--- src/rtl/demux_slot_router_pkg.sv ---
// Shared definitions for the output-side demultiplexer: slot state encoding,
// default geometry and the delivered-beat counter width.
// Optional feature macro used by the top level: DEMUX_CNT_EN.
package demux_slot_router_pkg;

    // One-entry holding slot occupancy
    typedef enum logic {
        SLOT_EMPTY = 1'b0,
        SLOT_FULL  = 1'b1
    } slot_state_e;

    localparam int unsigned DEF_DATA_WIDTH = 8;
    localparam int unsigned DEF_N_OUT      = 4;
    localparam int unsigned DEF_SEL_WIDTH  = 2;
    localparam int unsigned CNT_WIDTH      = 16;

    // Minimum select width able to address n ports (at least 1 bit)
    function automatic int unsigned sel_width_for(input int unsigned n);
        int unsigned w;
        w = 1;
        while ((32'd1 << w) < n) begin
            w = w + 1;
        end
        return w;
    endfunction

endpackage : demux_slot_router_pkg

--- src/rtl/demux_slot.sv ---
// demux_slot: one-entry holding slot for a single output port.
// Ports:
//   CLK, RST_N  clock / asynchronous active-low reset
//   LOAD        write D into the slot this cycle (caller guarantees slot is
//               empty or draining in the same cycle)
//   D           incoming beat
//   Q, Q_VALID  held beat and occupancy flag
//   Q_READY     consumer ready; drains the slot when Q_VALID is set
module demux_slot
    import demux_slot_router_pkg::*;
#(
    parameter int unsigned Data_Width = DEF_DATA_WIDTH
) (
    input  logic                  CLK,
    input  logic                  RST_N,
    input  logic                  LOAD,
    input  logic [Data_Width-1:0] D,
    output logic [Data_Width-1:0] Q,
    output logic                  Q_VALID,
    input  logic                  Q_READY
);

    slot_state_e state_q;
    slot_state_e state_d;

    // State register
    always_ff @(posedge CLK or negedge RST_N) begin
        if (!RST_N) begin
            state_q <= SLOT_EMPTY;
        end else begin
            state_q <= state_d;
        end
    end

    // Next state: a load while full (drain + refill) keeps the slot full
    always_comb begin
        state_d = state_q;
        case (state_q)
            SLOT_EMPTY: begin
                if (LOAD) begin
                    state_d = SLOT_FULL;
                end
            end
            SLOT_FULL: begin
                if (!LOAD && Q_READY) begin
                    state_d = SLOT_EMPTY;
                end
            end
        endcase
    end

    // Output decode
    always_comb begin
        Q_VALID = 1'b0;
        if (state_q == SLOT_FULL) begin
            Q_VALID = 1'b1;
        end
    end

    // Data register; only written on load so Q is stable while stalled
    always_ff @(posedge CLK or negedge RST_N) begin
        if (!RST_N) begin
            Q <= '0;
        end else if (LOAD) begin
            Q <= D;
        end
    end

endmodule : demux_slot

--- src/rtl/demux_slot_router.sv ---
// demux_slot_router: routes one valid/ready input stream to one of N_Out
// output ports chosen per beat by S. Each port owns a one-entry slot, so a
// stalled port never blocks beats bound for the other ports.
// Ports:
//   CLK, RST_N        clock / asynchronous active-low reset
//   X, X_VALID, S     input beat, valid and destination port
//   X_READY           input accepted when X_VALID & X_READY (combinational)
//   Y, Y_VALID        port k data at Y[k*Data_Width +: Data_Width], occupancy
//   Y_READY           per-port consumer ready
//   SEL_ERR           one-cycle pulse after a beat with S >= N_Out was dropped
//   CNT               (only with DEMUX_CNT_EN) per-port 16-bit delivered count
module demux_slot_router
    import demux_slot_router_pkg::*;
#(
    parameter int unsigned Data_Width = DEF_DATA_WIDTH,
    parameter int unsigned N_Out      = DEF_N_OUT,
    parameter int unsigned Sel_Width  = DEF_SEL_WIDTH
) (
    input  logic                        CLK,
    input  logic                        RST_N,
    input  logic [Data_Width-1:0]       X,
    input  logic                        X_VALID,
    input  logic [Sel_Width-1:0]        S,
    output logic                        X_READY,
    output logic [N_Out*Data_Width-1:0] Y,
    output logic [N_Out-1:0]            Y_VALID,
    input  logic [N_Out-1:0]            Y_READY,
    output logic                        SEL_ERR
`ifdef DEMUX_CNT_EN
    ,
    output logic [N_Out*CNT_WIDTH-1:0]  CNT
`endif
);

    localparam int unsigned CMP_W = Sel_Width + 1;

    // Configuration sanity
    if (N_Out < 2 || N_Out > 16 || Sel_Width < sel_width_for(N_Out)) begin : g_bad_cfg
        $error("demux_slot_router: unsupported N_Out/Sel_Width combination");
    end

    logic             sel_oor_c;
    logic             port_ready_c;
    logic             accept_c;
    logic [N_Out-1:0] load_c;

    // Extra bit keeps the compare correct when 2**Sel_Width == N_Out
    assign sel_oor_c = (CMP_W'(S) >= CMP_W'(N_Out));

    // Selected port can take a beat if its slot is empty or draining now
    always_comb begin
        port_ready_c = 1'b1;
        for (int unsigned k = 0; k < N_Out; k++) begin
            if (S == Sel_Width'(k)) begin
                port_ready_c = ~Y_VALID[k] | Y_READY[k];
            end
        end
    end

    assign X_READY  = RST_N & port_ready_c;
    assign accept_c = X_VALID & X_READY;

    // Select decode into per-slot load strobes
    always_comb begin
        load_c = '0;
        for (int unsigned k = 0; k < N_Out; k++) begin
            if (S == Sel_Width'(k)) begin
                load_c[k] = accept_c;
            end
        end
    end

    // Dropped-beat indication
    always_ff @(posedge CLK or negedge RST_N) begin
        if (!RST_N) begin
            SEL_ERR <= 1'b0;
        end else begin
            SEL_ERR <= accept_c & sel_oor_c;
        end
    end

    // Per-port holding slots (and optional delivered-beat counters)
    for (genvar k = 0; k < N_Out; k++) begin : g_port
        demux_slot #(
            .Data_Width (Data_Width)
        ) u_slot (
            .CLK     (CLK),
            .RST_N   (RST_N),
            .LOAD    (load_c[k]),
            .D       (X),
            .Q       (Y[k*Data_Width +: Data_Width]),
            .Q_VALID (Y_VALID[k]),
            .Q_READY (Y_READY[k])
        );

`ifdef DEMUX_CNT_EN
        logic [CNT_WIDTH-1:0] cnt_q;

        // Free-running wrap at 16'hFFFF -> 0
        always_ff @(posedge CLK or negedge RST_N) begin
            if (!RST_N) begin
                cnt_q <= '0;
            end else if (Y_VALID[k] & Y_READY[k]) begin
                cnt_q <= cnt_q + CNT_WIDTH'(1);
            end
        end

        assign CNT[k*CNT_WIDTH +: CNT_WIDTH] = cnt_q;
`endif
    end

    // S must be known whenever it is qualified
    sel_known_a : assert property (@(posedge CLK) disable iff (!RST_N)
                                   X_VALID |-> !$isunknown(S))
        else $error("demux_slot_router: S unknown while X_VALID is high");

endmodule : demux_slot_router

--- config.mk ---
export PLATFORM = ihp-sg13g2
export DESIGN_NAME = demux_slot_router
export DESIGN_NICKNAME = d
export VERILOG_FILES = /design/src/rtl/demux_slot_router_pkg.sv /design/src/rtl/demux_slot.sv /design/src/rtl/demux_slot_router.sv
export SDC_FILE = /design/constraint.sdc
export NUM_CORES = 1
export LEC_CHECK = 0
export ABC_CLOCK_PERIOD_IN_PS = 1400
export BUFFER_PORTS_ARGS = -buffer_cell sg13g2_buf_4
export CORE_MARGIN = 20
export CORE_UTILIZATION = 42
export DETAILED_ROUTE_END_ITERATION = 8
export PLACE_DENSITY = 0.8
export SYNTH_ARGS = -nofsm -noshare
export SYNTH_HDL_FRONTEND = slang
export SYNTH_HIERARCHICAL = 1
export SYNTH_SLANG_ARGS = --single-unit
--- constraint.sdc ---
create_clock -name CLK -period 1.4 [get_ports CLK]
set_input_delay 0.21 -clock CLK [delete_from_list [all_inputs] [get_ports CLK]]
set_output_delay 0.21 -clock CLK [all_outputs]
set_load 0.01 [all_outputs]
==> metrics.cfg <==
[status]
status = complete, no violations

[power]
clkPwrFrac_pct = 17.5
p_sw_mw = 0.475
p_comb_share_pct = 18.2
pwr_density_cell_nw_per_um2 = 747
cellInternalPower_mw = 2.22
ir_drop_mv = 4.42
power_leakage_nw = 186
power_mw = 2.70
seq_power_share_pct = 64.2
p_sw_share_pct = 17.6

[layout]
final_nets = 189
antenna-diode-count = 0
drive_gt1_share_pct = 36.2
area_growth_syn_to_layout_pct = 30.0
fillers = 312
final_cells = 174

[worst_setup_path]
worstSetupStartpoint = g_port[2].u_slot/state_q
worstRegToRegCells = 4
cp_cell_sequence = nor2b_1 > nand3b_1 > and4_1 > buf_4
critical_path.endpoint = X_READY
worst-setup-path-type = register to output pin
slowest_delay_ns = 0.21
crit_required_ns = 1.19
rr_endpoint = g_port[2].u_slot/Q[6]
cp_max_fo = 3
arrival_ns = 0.92
slowest_stage = dfrbpq_1
r2r_slack_ns = 0.37
end_kind = output pin
critPathLaunchType = register
r2r-start = g_port[2].u_slot/state_q

[placement]
place_congestion = 0.524
placed_cells = 161
dp_hpwl_mm = 4.43
place_ws_ns = 0.296
portBuffers = 53

[cts]
root_buffer = buf_4
postCtsSetupBuffers = 0
htreeDepth = 3
clkTransAtPathRegs_ns = 0.04
cts_max_path_buffers = 2
clkLatencyLatePin_ns = 0.22
cts_tree = done
tritoncts.num_buffers = 9
cts_resized = 0
hold_buffers = 0
clkSinkCount = 36

[timing]
min_period_over_period_pct = 81.0
slew_viol_final = 0
finalCriticalPeriod_ns = 1.13
drv_fanout = 0
fin_skew_ns = 0.00297
setup_viol = 0
tightestPinTransition_ns = 0.222
fin_setup_tns_ns = 0
slew_headroom_pct = 91.1
clock.fmax_mhz = 882
hold_violations = 0
rsz0062_at_grt = no
fin_ws_ns = 0.266

[drt]
via_count = 990
drt_first_pass_iters = 4
routed_wl_mm = 5.38
drc = 0
drt-vias-per-instance = 5.69
drt_iter0_markers = 69
drtAntennaViolNets = 0
drt-wirelength-per-cell_um = 30.9

[die]
nWellTaps = 0
die_x_um = 121
core_um2 = 6130
die-area_um2 = 14700
pin_count = 55
die_h_um = 121
start_util_pct = 45.3
row_count = 20

[synthesis]
syn-cell-area_um2 = 2780
yosysWarnings = 7
ys.flop_type = dfrbpq_1
yosysSeqAreaShare_pct = 63.5
syn_area_per_cell_um2 = 28.1
netlist_instances = 99
synth_nets = 116
synth_seq_cells = 36
synth_cell_types = 18

[global_routing]
grt_max_degree = 9
track_usage_pct = 5.48
grt_overflow = 0
grt_antenna_before_repair = 0
grt_pass1_wl_mm = 8.19
grt_pass1_vias = 1109

[worst_hold_path]
worstHoldPathType = primary input to async pin

[flow_run]
drv_cap = 0

## placed cells by master, fill, tap and decap left out
cell type / n
nand3b_1: 1
inv_1: 9
nand2_1: 1
a21o_1: 4
dfrbpq_1: 36
buf_4: 62
nor2_1: 1
buf_1: 14
nor2b_2: 1
nor3_1: 2
and2_1: 1
and4_1: 1
a22oi_1: 1
nor2b_1: 3
tielo: 1
nand3_1: 2
mux2_1: 32
nor4_1: 2
## cell usage after synthesis, types with 2 or more instances
cell / n / area share, %
nor2b_1: 3 / 0.98
nor3_1: 2 / 0.65
dfrbpq_1: 36 / 63
nor4_1: 2 / 0.78
buf_16: 4 / 6.5
nand3_1: 2 / 0.65
a21o_1: 4 / 1.8
mux2_1: 32 / 21
inv_1: 5 / 0.98
## cell type report
class / instances / area (µm²) / share of cell area [%]
inverter: 5 / 27.2 / 0.753
timing repair buffer: 67 / 871 / 24.1
clock inverter: 4 / 21.8 / 0.603
clock buffer: 9 / 131 / 3.62
tie: 1 / 7.26 / 0.201
multi-input combinational: 52 / 791 / 21.9
sequential: 36 / 1760 / 48.8
## cells by family after synthesis
family / synth area share [%]
flip-flops: 63.5
buffers and inverters: 7.77
AND/OR/NAND/NOR: 5.36
AO/OA/AOI/OAI: 2.22
multiplexers: 20.9
other: 0.261
## power groups by stage
stage	Combinational, mW	Clock (mW)	Sequential (mW)
6_report	0.492	0.473	1.73
2_1_floorplan	0.139	0	1.77
5_1_grt	0.529	0.528	1.75
3_5_place_dp	0.504	0	1.75
3_3_place_gp	0.495	0	1.75
4_1_cts	0.504	0.487	1.74
## per-stage QoR
step / utilization, % / hold WS, ns / area, µm²
floorplan: - / 0.307 / 2780
global placement: 56.4 / 0.311 / 3460
detailed placement: 56.4 / 0.312 / 3460
CTS: 58.9 / 0.176 / 3610
global route: 58.9 / 0.155 / 3610
finish: 58.9 / 0.181 / 3610
## sequential cells by signal, indices dropped and copies added (netlist names)
register               count
g_port.u_slot/state_q      4
g_port.u_slot/Q           32
## worst min-delay path by stage
stage | depth (start not counted) | slack [ns] | to | start
floorplan | 0 | 0.31 | g_port[0].u_slot/Q[0] | RST_N
global placement | 1 | 0.31 | g_port[1].u_slot/state_q | g_port[1].u_slot/state_q
detailed placement | 1 | 0.31 | g_port[2].u_slot/Q[1] | g_port[2].u_slot/Q[1]
CTS | 1 | 0.18 | g_port[2].u_slot/state_q | RST_N
global route | 1 | 0.15 | g_port[2].u_slot/state_q | RST_N
finish | 1 | 0.18 | g_port[2].u_slot/state_q | RST_N
## per-layer routing
metal	vias to the layer above	track usage (%)	wire length [µm]
Metal2	449	13.4	2730
Metal4	0	0.361	111
Metal5	-	0	0
Metal1	523	-	-
Metal3	18	8.75	2540
## worst max-delay path: cells and delay by family, from the launching register on
| family | cells | cell delay [ns] |
|---|---|---|
| buffers and inverters | 1 | 0.08 |
| flip-flops | 1 | 0.21 |
| AND/OR/NAND/NOR | 3 | 0.41 |
(Power assumes the default switching activity.)
